**src/rtl/updi_uart_tx.sv**
```systemverilog
// UPDI transmit serializer: pops one byte per frame from the TX FIFO and sends it
// as an 8E2 frame on the single-wire line, releasing the pad between frames.
module updi_uart_tx #(
    parameter int UART_CLK_DIV = 1736,
    parameter int GAP_BITS     = 0
) (
    input  logic       clk,
    input  logic       rst,
    input  logic [7:0] uart_tx_fifo_data,
    output logic       uart_tx_fifo_rd_en,
    input  logic       uart_tx_fifo_empty,
    input  logic       tx_hold,
    output logic       updi_tx,
    output logic       updi_tx_oe,
    output logic       busy,
    output logic       frame_done
);

    localparam int GAP_CYC = GAP_BITS * UART_CLK_DIV;
    localparam int CNT_MAX = (GAP_CYC > UART_CLK_DIV) ? GAP_CYC : UART_CLK_DIV;
    localparam int CNT_W   = $clog2(CNT_MAX);

    localparam logic [CNT_W-1:0] BIT_RELOAD = CNT_W'(UART_CLK_DIV - 1);
    localparam logic [CNT_W-1:0] GAP_RELOAD = CNT_W'(GAP_CYC - 1);
    localparam logic [CNT_W-1:0] CNT_ZERO   = {CNT_W{1'b0}};
    localparam logic [CNT_W-1:0] CNT_ONE    = CNT_W'(1);

    localparam logic [3:0] S_IDLE   = 4'd0;
    localparam logic [3:0] S_FETCH  = 4'd1;
    localparam logic [3:0] S_LOAD   = 4'd2;
    localparam logic [3:0] S_START  = 4'd3;
    localparam logic [3:0] S_DATA   = 4'd4;
    localparam logic [3:0] S_PARITY = 4'd5;
    localparam logic [3:0] S_STOP1  = 4'd6;
    localparam logic [3:0] S_STOP2  = 4'd7;
    localparam logic [3:0] S_GAP    = 4'd8;

    logic [3:0]       state_q, state_d;
    logic [CNT_W-1:0] cyc_q, cyc_d;
    logic [2:0]       bit_q, bit_d;
    logic [7:0]       shift_q, shift_d;
    logic             par_q, par_d;
    logic             tx_q, tx_d;
    logic             oe_q, oe_d;
    logic             rd_en_q, rd_en_d;
    logic             busy_q, busy_d;
    logic             done_q, done_d;
    logic             bit_end;

    // Next-state, bit timing and shift register update.
    always_comb begin
        state_d = state_q;
        cyc_d   = cyc_q;
        bit_d   = bit_q;
        shift_d = shift_q;
        par_d   = par_q;
        bit_end = (cyc_q == CNT_ZERO);
        case (state_q)
            S_IDLE: begin
                if (!uart_tx_fifo_empty && !tx_hold) begin
                    state_d = S_FETCH;
                end else begin
                    state_d = S_IDLE;
                end
            end
            S_FETCH: begin
                state_d = S_LOAD;
            end
            S_LOAD: begin
                shift_d = uart_tx_fifo_data;
                par_d   = ^uart_tx_fifo_data;
                cyc_d   = BIT_RELOAD;
                bit_d   = 3'd0;
                state_d = S_START;
            end
            S_START, S_PARITY, S_STOP1: begin
                if (bit_end) begin
                    cyc_d = BIT_RELOAD;
                    if (state_q == S_START) begin
                        state_d = S_DATA;
                    end else if (state_q == S_PARITY) begin
                        state_d = S_STOP1;
                    end else begin
                        state_d = S_STOP2;
                    end
                end else begin
                    cyc_d = cyc_q - CNT_ONE;
                end
            end
            S_DATA: begin
                if (bit_end) begin
                    cyc_d   = BIT_RELOAD;
                    shift_d = {1'b0, shift_q[7:1]};
                    if (bit_q == 3'd7) begin
                        state_d = S_PARITY;
                    end else begin
                        bit_d = bit_q + 3'd1;
                    end
                end else begin
                    cyc_d = cyc_q - CNT_ONE;
                end
            end
            S_STOP2: begin
                if (bit_end) begin
                    if (GAP_BITS > 0) begin
                        cyc_d   = GAP_RELOAD;
                        state_d = S_GAP;
                    end else begin
                        cyc_d   = CNT_ZERO;
                        state_d = S_IDLE;
                    end
                end else begin
                    cyc_d = cyc_q - CNT_ONE;
                end
            end
            S_GAP: begin
                if (bit_end) begin
                    state_d = S_IDLE;
                end else begin
                    cyc_d = cyc_q - CNT_ONE;
                end
            end
            default: begin
                state_d = S_IDLE;
                cyc_d   = CNT_ZERO;
                bit_d   = 3'd0;
            end
        endcase
    end

    // Outputs are decoded from the next state so the registered pins line up with state_q.
    always_comb begin
        rd_en_d = (state_d == S_FETCH);
        busy_d  = (state_d != S_IDLE);
        oe_d    = (state_d >= S_START) && (state_d <= S_STOP2);
        done_d  = (state_d == S_STOP2) && (cyc_d == CNT_ZERO);
        case (state_d)
            S_START:  tx_d = 1'b0;
            S_DATA:   tx_d = shift_d[0];
            S_PARITY: tx_d = par_d;
            default:  tx_d = 1'b1;
        endcase
    end

    // State, counters and registered outputs; reset releases the line at once.
    always_ff @(posedge clk or posedge rst) begin
        if (rst) begin
            state_q <= S_IDLE;
            cyc_q   <= CNT_ZERO;
            bit_q   <= 3'd0;
            shift_q <= 8'h00;
            par_q   <= 1'b0;
            tx_q    <= 1'b1;
            oe_q    <= 1'b0;
            rd_en_q <= 1'b0;
            busy_q  <= 1'b0;
            done_q  <= 1'b0;
        end else begin
            state_q <= state_d;
            cyc_q   <= cyc_d;
            bit_q   <= bit_d;
            shift_q <= shift_d;
            par_q   <= par_d;
            tx_q    <= tx_d;
            oe_q    <= oe_d;
            rd_en_q <= rd_en_d;
            busy_q  <= busy_d;
            done_q  <= done_d;
        end
    end

    assign uart_tx_fifo_rd_en = rd_en_q;
    assign updi_tx            = tx_q;
    assign updi_tx_oe         = oe_q;
    assign busy               = busy_q;
    assign frame_done         = done_q;

endmodule

```
**config.mk**
```make
export PLATFORM = asap7
export DESIGN_NAME = updi_uart_tx
export DESIGN_NICKNAME = d
export VERILOG_FILES = /design/src/rtl/updi_uart_tx.sv
export SDC_FILE = /design/constraint.sdc
export NUM_CORES = 1
export LEC_CHECK = 0
export BUFFER_PORTS_ARGS = -buffer_cell BUFx4_ASAP7_75t_R
export CORE_MARGIN = 0.75
export CORE_UTILIZATION = 67
export CORNER = WC
export CTS_BUF_LIST = BUFx2_ASAP7_75t_R BUFx4_ASAP7_75t_R BUFx8_ASAP7_75t_R
export CTS_CLUSTER_DIAMETER = 10
export DETAILED_ROUTE_END_ITERATION = 8
export GPL_TIMING_DRIVEN = 0
export PLACE_DENSITY = 0.89
export SLEW_MARGIN = 20
export SYNTH_ARGS = -nofsm -noshare
export SYNTH_HDL_FRONTEND = slang
export SYNTH_SLANG_ARGS = --single-unit
```
**constraint.sdc**
```tcl
# times in ps, capacitances in fF
create_clock -name clk -period 820 [get_ports clk]
set_input_delay 164 -clock clk [delete_from_list [all_inputs] [get_ports clk]]
set_output_delay 164 -clock clk [all_outputs]
set_load 2 [all_outputs]
```
# Word-level counts from Yosys, hierarchy flattened
# Cells that the tools add are included.
dict set report word_totals {
  input_bits 12
  wordCells 69
  register_bits 32
}
dict set report op_classes {
  n_reduce_logical 18
  addsub 2
  eq_ne 16
  bitwise 1
  mux 19
  order_cmp 2
}
# cell count
set op_table {}
lappend op_table {{11-bit case mux with 5 select lines} 1}
lappend op_table {{11-bit 2-to-1 mux} 3}
lappend op_table {{4-bit by 3-bit == test with 1-bit output, second input constant} 7}
lappend op_table {{4-bit case mux with 6 select lines} 1}
lappend op_table {{11-bit logical NOT} 2}
lappend op_table {{4-bit 2-to-1 mux} 4}
lappend op_table {{8-bit case mux with 2 select lines} 1}
lappend op_table {{4-bit by 2-bit == test with 1-bit output, second input constant} 3}
lappend op_table {{11-bit by 1-bit subtractor with 11-bit output, second input constant} 1}
lappend op_table {{4-bit by 1-bit == test with 1-bit output, second input constant} 2}
lappend op_table {{8-bit 2-to-1 mux} 1}
lappend op_table {{8-bit XOR reduction} 1}
lappend op_table {{7-bit OR reduction} 1}
lappend op_table {{3-bit 2-to-1 mux} 2}
lappend op_table {{3-bit case mux with 2 select lines} 1}
lappend op_table {{4-bit == test, second input constant} 1}
lappend op_table {{4-bit by 2-bit greater-or-equal comparator with 1-bit output, second input constant} 1}
lappend op_table {{4-bit by 3-bit <= comparator with 1-bit output, second input constant} 1}
lappend op_table {{4-bit logical NOT} 1}
lappend op_table {{2-bit != test, second input constant} 2}
lappend op_table {{4-bit nonzero test} 1}
lappend op_table {{2-bit OR reduction} 2}
lappend op_table {{4-bit OR reduction} 1}
lappend op_table {{3-bit by 1-bit adder with 3-bit output, second input constant} 1}
lappend op_table {{11 further kinds} 16}

# Logic depth before layout (Yosys ltp)
# Gate-level depths: netlist (run 1).
dict set report depth {
  word_depth 7
  mapped_depth 10
  depth_no_buf 8
}

# Worst setup path after synthesis (run 1)
# No wires, ideal clock.
dict set report synth_path {
  kind {reg2reg}
  from {reg cyc_q[4]}
  to {reg done_q, in the netlist frame_done}
  stages_incl_launch_ff 9
  required_ps 784.1
  t_arrival_ps 521.3
  setup_ps 35.9
  path_slack_ps 262.8
  path_buffers 1
  synth_period_minus_slack_ps 557.2
  cell_sequence {DFFASRHQNx1 -> AND5x2 -> AND3x4 -> AO21x1 -> BUFx3 -> OA222x2 -> AND5x2 -> AND5x1 -> AND5x2}
}
dict set report synth_between {
  elab_chain_cells 5
  elab_cells_between_ends 13
}
# element line
set synth_rtl {}
lappend synth_rtl {{start, declared} 39} ;# logic [CNT_W-1:0] cyc_q, cyc_d;
lappend synth_rtl {{start signal, assigned} 160} ;# cyc_q <= cyc_d;
lappend synth_rtl {{11-bit by 1-bit subtractor with 11-bit output or 11-bit logical NOT (tied branches)} --}
lappend synth_rtl {{11-bit 2-to-1 mux (tied with other cells)} 117} ;# if (bit_end) begin
lappend synth_rtl {{11-bit case mux with 5 select lines or 4-bit case mux with 6 select lines (tied branches)} 58} ;# case (state_q)
lappend synth_rtl {{11-bit logical NOT or 4-bit by 3-bit == test with 1-bit output (tied branches)} 136} ;# done_d = (state_d == S_STOP2) && (cyc_d == CNT_ZERO);
lappend synth_rtl {{1-bit logical AND *} 136}
lappend synth_rtl {{via done_d} 47} ;# logic done_q, done_d;
lappend synth_rtl {{end signal, assigned} 168} ;# done_q <= done_d;
lappend synth_rtl {{end, declared} 47}
# The timed path passes the listed nets; every way through them passes the cells marked *.
# A chain may end at the register's enable or synchronous reset.

# Worst setup path in the final report (run 1)
# Same ends and word-level chain as after synthesis.

==> out/results.tsv, run 1 <==
stage	metric	value	unit
synth	post-synth-top-count-cell	INVx1	
pwr	ir_drop	1.280	mV
grt	groute.usage.overall	10.39	%
drt	first_pass_iters	4	
die	die_w	8.312	µm
timing	rsz0062_at_grt	no	
timing	setup_viol	0	
critical_path	slowest_delay	126	ps
critical_path	slowest_stage	DFFASRHQNx1	
drt	wl_m4	55	µm
timing	worst_slew_pin_slew	118.3	ps
clocking	cts-buffers-inserted	5	
placed_design	placedCellCount	321	
critical_path	critical_path.cell_chain	AND5x2 -> AND3x4 -> AO21x1 -> BUFx3 -> OA222x2 -> AND5x2 -> AND5x1 -> AND5x2	
drt	vias_per_cell	6.678	
drt	wl	529	µm
timing	hold_ws	104.6	ps
grt	overflow	0	
cells_and_area	fin_util	79.37	%
synth	synth_area_leader_cell	DFFASRHQNx1	
clocking	root_buffer	BUFx2	
grt	grt_max_degree	18	
clocking	clock_path_buffers	2	
grt	grt_pass1_wl	892	µm
clocking	clk_pin_slew	47	ps
synth	ys_ff_latch	32	
worst_hold_path	worstHoldPathType	flop to flop	
placed_design	gp_congestion	0.5415	
die	rows	25	
die	dieArea	69.09	µm²
cells_and_area	n_antenna_cell	0	
die	start_util	67.71	%
synth	synthTopCellsByArea	DFFASRHQNx1, AO221x1, INVx1, AND3x1, OA21x2	
timing	slew_violations	0	
synth	yosysUniqueCellTypes	33	
pwr	fin_total_pwr	0.2009	mW
pwr	power_density	5512	mW/mm²
cells_and_area	nets	290	
critical_path	end_kind	flop	
synth	synthTopCellsByCount	INVx1, DFFASRHQNx1, AND3x1	
critical_path	crit_fanout	7	
timing	fmax	1.682	GHz
synth	netlist_area	31.10	µm²
run	drv_cap	0	
clocking	insertion_delay	76	ps
synth	synth.top_cell.area_share	39.01	%
timing	fin_crit	594.5	ps
drt	wl_m3	269	µm
drt	drc	0	
critical_path	cp_data_arrival_time	645	ps
die	ios	17	
clocking	tritoncts	done	
synth	ys_warn_count	1	
cells_and_area	fin_cells	329	
critical_path	crit_type	flop to flop	
grt	first_global_vias	2045	
timing	finalCritPeriodShare	72.50	%
clocking	post_cts_resize_count	0	
placed_design	dp_hpwl	401	µm
placed_design	port_buffers	16	
clocking	ctsHtreeMaxLevel	2	
drt	topRoutingLayerUsed	M5	
synth	synth_seq_area_share	39.01	%
outcome	outcome	finished, final reports clean	
die	core-area	45.93	µm²
die	die_h	8.312	µm
timing	slew_headroom	63.03	%
clocking	postCtsHoldBufs	0	
synth	syn_area_per_cell	0.1395	µm²
drt	num_vias	2197	
clocking	cts.sinks	32	
drt	postRouteAntennaNets	0	
synth	synthCells	223	
critical_path	worstSetupStartpointType	flop	
synth	synthFlopType	DFFASRHQNx1	
drt	wl_per_cell	1.608	µm
cells_and_area	area_growth	17.21	%
critical_path	rr_worst_depth	8	
critical_path	crit_top_cell	AND5x2	
drt	drt-initial-drc-count	32	
clocking	postCtsSetupRepairBufs	0	
timing	fin_tns_setup	0	ps
cells_and_area	drive_gt1_share	31.90	%
synth	async_flop_share	100.0	%
drt	wl_m2	192	µm
timing	hold_viol	0	
critical_path	cp.required	870	ps
pwr	p_leak	360.9	nW
worst_hold_path	min_path_cells	2	
timing	clock_skew	7.221	ps
layout make-up:
type / instances / area [µm²]
buffer: 13 / 1.137
clock buffer: 8 / 0.6853
inverter: 35 / 1.575
timing repair buffer: 17 / 1.837
multi-input combinational: 142 / 16.23
sequential: 32 / 12.13
tap: 50 / 1.458
tie: 32 / 1.400
fill: 225 / 9.477
kinds of logic (layout without fill, tap and decap cells):
group           Yosys count  in the layout  synth area share, %
buf+inv                  48             73                8.673
xor+xnor                  8              8                4.126
simple gates             79             79                27.38
compound gates           55             55                20.68
flops                    32             32                39.01
other cells               1             32               0.1406
worst max-delay path: cells and delay by family (launching register included):
| kind | cells | cell delay, ps |
|---|---|---|
| AO/OA/AOI/OAI | 2 | 84 |
| buffers and inverters | 1 | 36 |
| flip-flops | 1 | 126 |
| AND/OR/NAND/NOR | 5 | 319 |
routing by layer:
metal	up-vias	global-route usage, %
M3	128	20.75
M6	0	0
M7	-	0
M1	850	-
M5	0	2.376
M4	13	2.993
M2	1206	24.70
state kept, by name, indices dropped and copies added (netlist names):
name                cells
cyc_q                  11
busy                    1
state_q                 4
frame_done              1
uart_tx_fifo_rd_en      1
par_q                   1
updi_tx                 1
bit_q                   3
updi_tx_oe              1
shift_q                 8
worst paths after layout:
path,to,from,slack [ps]
worst max-delay path,frame_done,cyc_q[4],225
worst min-delay path,cyc_q[3],cyc_q[3],105
worst max register to register,frame_done,cyc_q[4],225
worst min register to register,cyc_q[3],cyc_q[3],105
max in group asynchronous,busy,rst,594
min in group asynchronous,cyc_q[3],rst,117
cell usage in the layout (no fill, tap or decap), types with 7 or more instances in the layout:
| cell type | count |
|---|---|
| AND2x2 | 12 |
| AND3x1 | 16 |
| AND4x1 | 7 |
| AO21x1 | 14 |
| AO221x1 | 11 |
| BUFx2 | 15 |
| BUFx4 | 16 |
| DFFASRHQNx1 | 32 |
| INVx1 | 33 |
| NAND2x1 | 10 |
| NOR2x1 | 9 |
| OA21x2 | 13 |
| TIEHIx1 | 32 |
| XNOR2x2 | 8 |
stage by stage:
| step | area (µm²) | setup WS, ps |
|---|---|---|
| CTS | 36.45 | 226.8 |
| global placement | 35.55 | 234.9 |
| global route | 36.45 | 215.2 |
| floorplan | 32.46 | 262.8 |
| detailed placement | 35.76 | 233.1 |
| finish | 36.45 | 225.5 |
where the power goes:
part | internal, mW | switching, mW | total, mW
clock | 0.00988 | 0.0117 | 0.0216
sequential | 0.0525 | 0.0115 | 0.0641
combinational | 0.0583 | 0.0566 | 0.115
(Power assumes the default switching activity.)
==> inputs of run 2 (changes only) <==
--- a/config.mk
+++ b/config.mk
@@ -7,13 +7,13 @@
 export LEC_CHECK = 0
 export BUFFER_PORTS_ARGS = -buffer_cell BUFx4_ASAP7_75t_R
 export CORE_MARGIN = 0.75
-export CORE_UTILIZATION = 67
+export CORE_UTILIZATION = 56
 export CORNER = WC
 export CTS_BUF_LIST = BUFx2_ASAP7_75t_R BUFx4_ASAP7_75t_R BUFx8_ASAP7_75t_R
 export CTS_CLUSTER_DIAMETER = 10
 export DETAILED_ROUTE_END_ITERATION = 8
 export GPL_TIMING_DRIVEN = 0
-export PLACE_DENSITY = 0.89
+export PLACE_DENSITY = 0.8
 export SLEW_MARGIN = 20
 export SYNTH_ARGS = -nofsm -noshare
 export SYNTH_HDL_FRONTEND = slang
==> constraint.sdc (replaced) <==
# times in ps, capacitances in fF
create_clock -name clk -period 490 [get_ports clk]
set_input_delay 98 -clock clk [delete_from_list [all_inputs] [get_ports clk]]
set_output_delay 98 -clock clk [all_outputs]
set_load 2 [all_outputs]
==> out/results.tsv, run 2 (synthesis results as in run 1) <==
stage	metric	value	unit	change
cells_and_area	layout_commonest_cell	BUFx2		
run	drv_cap	0		unchanged
drt	wl_m4	56	µm	+1.8%
timing	fin_crit	520.1	ps	-74.40 ps
critical_path	crit_type	flop to flop		
drt	wl_per_cell	1.540	µm	-4.2%
pwr	p_seq_share	27.3	%	-4.6 points
grt	grt_max_degree	14		-4
timing	worst_slew_pin_slew	89.22	ps	-29.08 ps
pwr	power_frac_comb	64.2	%	+6.9 points
drt	vias_per_cell	6.380		-4.5%
critical_path	crit_fanout	5		-2
pwr	ir_drop	2.292	mV	+79%
critical_path	cp_data_arrival_time	578	ps	-67 ps
timing	slew_headroom	72.12	%	+9.1 points
placed_design	port_buffers	16		unchanged
critical_path	critical_path.cell_chain	AND5x2 -> AND5x2 -> OR3x1 -> AO22x1 -> AND3x1 -> OA211x2 -> AND5x2		
grt	grt_pass1_wl	915	µm	+2.6%
timing	worst_slack	-30.14	ps	-255.6 ps
timing	rsz0062_at_grt	yes		
critical_path	slowest_stage	DFFASRHQNx1		
critical_path	worstSetupStartpointType	flop		
grt	use_m4	3.097	%	+0.10 points
timing	fin_tns_setup	-31.42	ps	-31.42 ps
cells_and_area	largest_register	cyc_q		
critical_path	cp.required	547	ps	-323 ps
pwr	p_int	0.2221	mW	+84%
placed_design	gp_congestion	0.5910		+9.1%
clocking	tritoncts	done		
drt	wl_m2	202	µm	+5.2%
pwr	switching_power	0.1473	mW	+84%
cells_and_area	multi_input_area	16.99	µm²	+4.7%
cells_and_area	reg.largest.list	cyc_q (11), shift_q (8), state_q (4)		
drt	wl_m3	282	µm	+4.8%
cells_and_area	fillCellCount	273		+21%
drt	wl	556	µm	+5.1%
worst_hold_path	worstHoldPathType	input pin to asynchronous set/reset pin		
cells_and_area	largest_register_ffs	11		unchanged
placed_design	dp_hpwl	390.7	µm	-2.6%
critical_path	end_kind	flop		
clocking	clock_path_buffers	2		unchanged
grt	grtUsagem3	18.07	%	-2.7 points
outcome	failed_checks	setup timing		
pwr	p_sw_share	39.83	%	+0.073 points
pwr	clockPowerShare	8.5	%	-2.3 points
critical_path	slowest_delay	107	ps	-19 ps
grt	groute.usage.overall	9.209	%	-1.2 points
cells_and_area	area_growth	26.91	%	
clocking	ctsHtreeMaxLevel	2		unchanged
timing	finalCritPeriodShare	106.2	%	+34 points
pwr	p_leak	417.9	nW	+16%
timing	fmax	1.923	GHz	+14%
die	rows	27		+8.0%
clocking	cts.sinks	32		unchanged
grt	overflow	0		unchanged
die	die_h	8.952	µm	+7.7%
cells_and_area	n_antenna_cell	0		unchanged
critical_path	crit_top_cell	AND5x2		
critical_path	r2r_slack	-30	ps	-256 ps
clocking	cts-buffers-inserted	5		unchanged
placed_design	dpl_cell_area	35.97	µm²	+0.57%
timing	clock_skew	7.737	ps	+0.5165 ps
outcome	outcome	finished, violations left		
die	core-area	53.93	µm²	+17%
clocking	root_buffer	BUFx2		
cells_and_area	seqCellArea	12.13	µm²	unchanged
timing	slew_violations	0		unchanged
drt	postRouteAntennaNets	0		unchanged
drt	drc	0		unchanged
drt	first_pass_iters	4		unchanged
die	die_w	8.952	µm	+7.7%
cells_and_area	layout_common_cells	BUFx2, INVx1, DFFASRHQNx1, TIEHIx1, BUFx4		
grt	top_usage_layer	M2		
cells_and_area	design_area	39.47	µm²	+8.3%
timing	setup_viol	2		+2
pwr	power_density	9369	mW/mm²	+70%
clocking	clk_pin_slew	49	ps	+2 ps
die	start_util	57.66	%	-10 points
clocking	insertion_delay	77	ps	about the same
drt	drt-initial-drc-count	85		+170%
grt	first_global_vias	2029		-0.78%
die	dieArea	80.14	µm²	+16%
timing	hold_viol	0		unchanged
grt	use_m2	21.49	%	-3.2 points
cells_and_area	drive_gt1_share	40.72	%	+8.8 points
cells_and_area	nets	318		+9.7%
die	ios	17		unchanged
drt	num_vias	2303		+4.8%
run 2: worst paths after layout:
check | start | end | cells past startpoint
setup / recovery | cyc_q[6] | frame_done | 7
hold / removal | rst | cyc_q[10] | 2
setup reg to reg | cyc_q[6] | frame_done | 7
hold reg to reg | shift_q[5] | shift_q[5] | 2
max in group asynchronous | rst | state_q[2] | 3
min in group clk | uart_tx_fifo_empty | uart_tx_fifo_rd_en | 3
run 2: area by class of cell:
class                           count  share of cell area, %
Buffer                             10                  2.401
Clock buffer                        6                  1.108
Clock inverter                      2                 0.3325
Inverter                           35                  3.990
Multi-Input combinational cell    142                  43.04
Sequential cell                    32                  30.74
Tap cell                           54                  3.990
Tie cell                           32                  3.546
Timing Repair Buffer               48                  10.86
run 2: power groups by stage:
stage               combinational [mW]  clock [mW]  sequential, mW
floorplan                        0.170           0           0.105
global placement                 0.188           0           0.108
detailed placement               0.190           0           0.108
CTS                              0.213      0.0320           0.101
global route                     0.249      0.0341           0.102
finish                           0.237      0.0315           0.101
run 2: critical path: cells and delay by family (launching register included):
kind,cells,cell delay (ps)
and+or+nand+nor,5,306
DFF,1,107
AOI/OAI and AO/OA,2,86
run 2: metrics by stage:
stage                     util, %  setup slack [ps]  cells  hold WS (ps)  total power, mW
after CTS                   70.42            -35.71    349         37.45           0.3463
after global routing        73.18            -39.54    361         30.71           0.3852
after floorplan                 -            -45.52    254         93.81           0.2750
final                       73.18            -30.14    361         37.43           0.3698
after detailed placement    66.69            -77.51    326         103.4           0.2983
after global placement      66.13            -73.73    324         102.7           0.2959
run 2: what timing repair did:
action / in CTS / in global routing
hold buffers: 0 / 0
hold endpoints to repair: 0 / 0
setup buffers: 15 / 15
cloned: 0 / 0
resized for setup: 7 / 18
endpoints found under the setup margin: 4 / 4
pin swaps: 6 / 11
run 2: layer usage:
layer	up-vias	part of all wire (%)
M7	-	0
M6	0	0
M5	0	2.5
M4	18	10
M3	132	51
M2	1248	36
M1	905	-
==> inputs of run 3 (changes only) <==
--- a/config.mk
+++ b/config.mk
@@ -7,13 +7,12 @@
 export LEC_CHECK = 0
 export BUFFER_PORTS_ARGS = -buffer_cell BUFx4_ASAP7_75t_R
 export CORE_MARGIN = 0.75
-export CORE_UTILIZATION = 56
+export CORE_UTILIZATION = 54
 export CORNER = WC
-export CTS_BUF_LIST = BUFx2_ASAP7_75t_R BUFx4_ASAP7_75t_R BUFx8_ASAP7_75t_R
 export CTS_CLUSTER_DIAMETER = 10
 export DETAILED_ROUTE_END_ITERATION = 8
 export GPL_TIMING_DRIVEN = 0
-export PLACE_DENSITY = 0.8
+export PLACE_DENSITY = 0.77
 export SLEW_MARGIN = 20
 export SYNTH_ARGS = -nofsm -noshare
 export SYNTH_HDL_FRONTEND = slang
==> out/results.tsv, run 3 (synthesis results as in run 1) <==
stage	metric	value	unit	change
grt	groute.usage.overall	9.070	%	-0.14 points
clocking	ctsHtreeMaxLevel	2		unchanged
cells_and_area	n_antenna_cell	0		unchanged
cells_and_area	reg.largest.list	cyc_q (11), shift_q (8), state_q (4)		
timing	worst_slew_pin_slew	89.78	ps	+0.5576 ps
critical_path	rr_worst_depth	8		+1
timing	hold_viol	0		unchanged
drt	drt-initial-drc-count	48		-44%
clocking	insertion_delay	76	ps	about the same
cells_and_area	seqCellArea	12.13	µm²	unchanged
drt	first_pass_iters	4		unchanged
timing	fin_crit	527.4	ps	+7.275 ps
die	core-area	55.11	µm²	+2.2%
clocking	postCtsHoldBufs	0		unchanged
drt	wl	560	µm	+0.72%
drt	postRouteAntennaNets	0		unchanged
timing	rsz0062_at_grt	yes		
critical_path	crit_top_cell	AND5x2		
cells_and_area	fin_util	70.63	%	-2.5 points
placed_design	port_buffers	16		unchanged
pwr	power_density	9318	mW/mm²	-0.54%
cells_and_area	largest_register	cyc_q		
drt	wl_per_cell	1.591	µm	+3.3%
pwr	p_leak	420.9	nW	+0.73%
critical_path	cp_data_arrival_time	576	ps	about the same
cells_and_area	largest_register_ffs	11		unchanged
timing	slew_violations	0		unchanged
pwr	ir_drop	2.309	mV	+0.75%
placed_design	dp_hpwl	406.1	µm	+3.9%
die	start_util	56.43	%	-1.2 points
cells_and_area	layout_commonest_cell	INVx1		
timing	worst_slack	-37.41	ps	-7.275 ps
die	die_w	9.088	µm	+1.5%
die	ios	17		unchanged
cells_and_area	layout_common_cells	INVx1, DFFASRHQNx1, TIEHIx1, BUFx2, BUFx4		
outcome	outcome	finished, violations left		
clocking	tritoncts	done		
run	drv_cap	0		unchanged
grt	overflow	0		unchanged
critical_path	r2r_slack	-37	ps	-7 ps
drt	num_vias	2343		+1.7%
outcome	failed_checks	setup timing		
timing	clock_skew	8.149	ps	+0.4122 ps
timing	finalCritPeriodShare	107.6	%	+1.5 points
placed_design	dpl_cell_area	36.03	µm²	+0.16%
cells_and_area	design_area	38.93	µm²	-1.4%
critical_path	end_kind	flop		
critical_path	crit_fanout	7		+2
pwr	fin_total_pwr	0.3628	mW	-1.9%
timing	fmax	1.896	GHz	-1.4%
critical_path	slowest_delay	120	ps	+13 ps
critical_path	worstSetupStartpointType	flop		
critical_path	slowest_stage	DFFASRHQNx1		
clocking	root_buffer	BUFx2		
grt	grt_max_degree	17		+3
clocking	clk_pin_slew	48	ps	about the same
drt	vias_per_cell	6.656		+4.3%
grt	first_global_vias	2077		+2.4%
timing	slew_headroom	71.94	%	-0.17 points
clocking	clock_path_buffers	2		unchanged
cells_and_area	multi_input_area	16.81	µm²	-1.0%
critical_path	crit_type	flop to flop		
cells_and_area	nets	309		-2.8%
worst_hold_path	worstHoldPathType	input pin to asynchronous set/reset pin		
critical_path	cp.required	539	ps	-8 ps
clocking	cts.sinks	32		unchanged
cells_and_area	area_growth	25.18	%	
critical_path	critical_path.cell_chain	AND5x2 -> NAND3x1 -> AND3x1 -> OR4x1 -> BUFx3 -> AND5x2 -> AND5x2 -> AND5x2		
grt	grt_pass1_wl	930	µm	+1.6%
die	dieArea	82.59	µm²	+3.1%
drt	drc	0		unchanged
clocking	cts-buffers-inserted	5		unchanged
placed_design	gp_congestion	0.5692		-3.7%
cells_and_area	drive_gt1_share	38.59	%	-2.1 points
die	rows	27		unchanged
cells_and_area	fillCellCount	297		+8.8%
die	die_h	9.088	µm	+1.5%
timing	setup_viol	1		-1
==> run 3: worst paths after layout <==
kind / from / end
worst max-delay path: cyc_q[5] / frame_done
worst min-delay path: rst / busy
worst max register to register: cyc_q[5] / frame_done
worst min register to register: shift_q[6] / shift_q[6]
max in group asynchronous: rst / state_q[3]
min in group clk: uart_tx_fifo_data[7] / shift_q[7]
==> run 3: what timing repair did <==
action	in CTS	in global routing
pin swaps	8	7
setup buffers	17	4
gates resized for setup	15	11
setup endpoints to repair	5	5
==> run 3: cell type report <==
cell class	instances	share of cell area, %
buffer	10	2.434
tap	54	4.045
clock buffer	8	1.760
tie	32	3.596
inverter	35	4.045
sequential	32	31.16
multi-input combinational	142	43.18
timing repair buffer	39	9.775
==> run 3: critical path: cells and delay by family (launching register included) <==
family        cells  cell delay [ps]
flops             1              120
buf+inv           1               38
simple gates      7              341
==> run 3: where the power goes <==
| part | internal (mW) | leakage (nW) | total (mW) | switching [mW] |
|---|---|---|---|---|
| registers | 0.0878 | 73.4 | 0.102 | 0.0137 |
| clock network | 0.0166 | 9.90 | 0.0362 | 0.0196 |
| logic | 0.115 | 338 | 0.225 | 0.109 |
| total | 0.220 | 421 | 0.363 | 0.142 |
==> run 3: routing by layer <==
metal	routed length (µm)	global-route usage (%)	vias to the layer above
M1	-	-	888
M2	216	22.55	1315
M3	284	17.51	120
M4	44	1.813	20
M5	14	2.440	0
M6	0	0	0
M7	0	0	-
==> run 3: per-stage QoR <==
stage | hold slack, ps | setup TNS (ps) | setup WS [ps] | std cells
floorplan | 93.81 | -45.52 | -45.52 | 254
CTS | 35.86 | -43.36 | -35.60 | 351
global route | 32.52 | -57.87 | -50.07 | 352
global placement | 102.4 | -115.3 | -70.93 | 324
detailed placement | 103.9 | -125.6 | -75.58 | 326
finish | 37.11 | -37.41 | -37.41 | 352
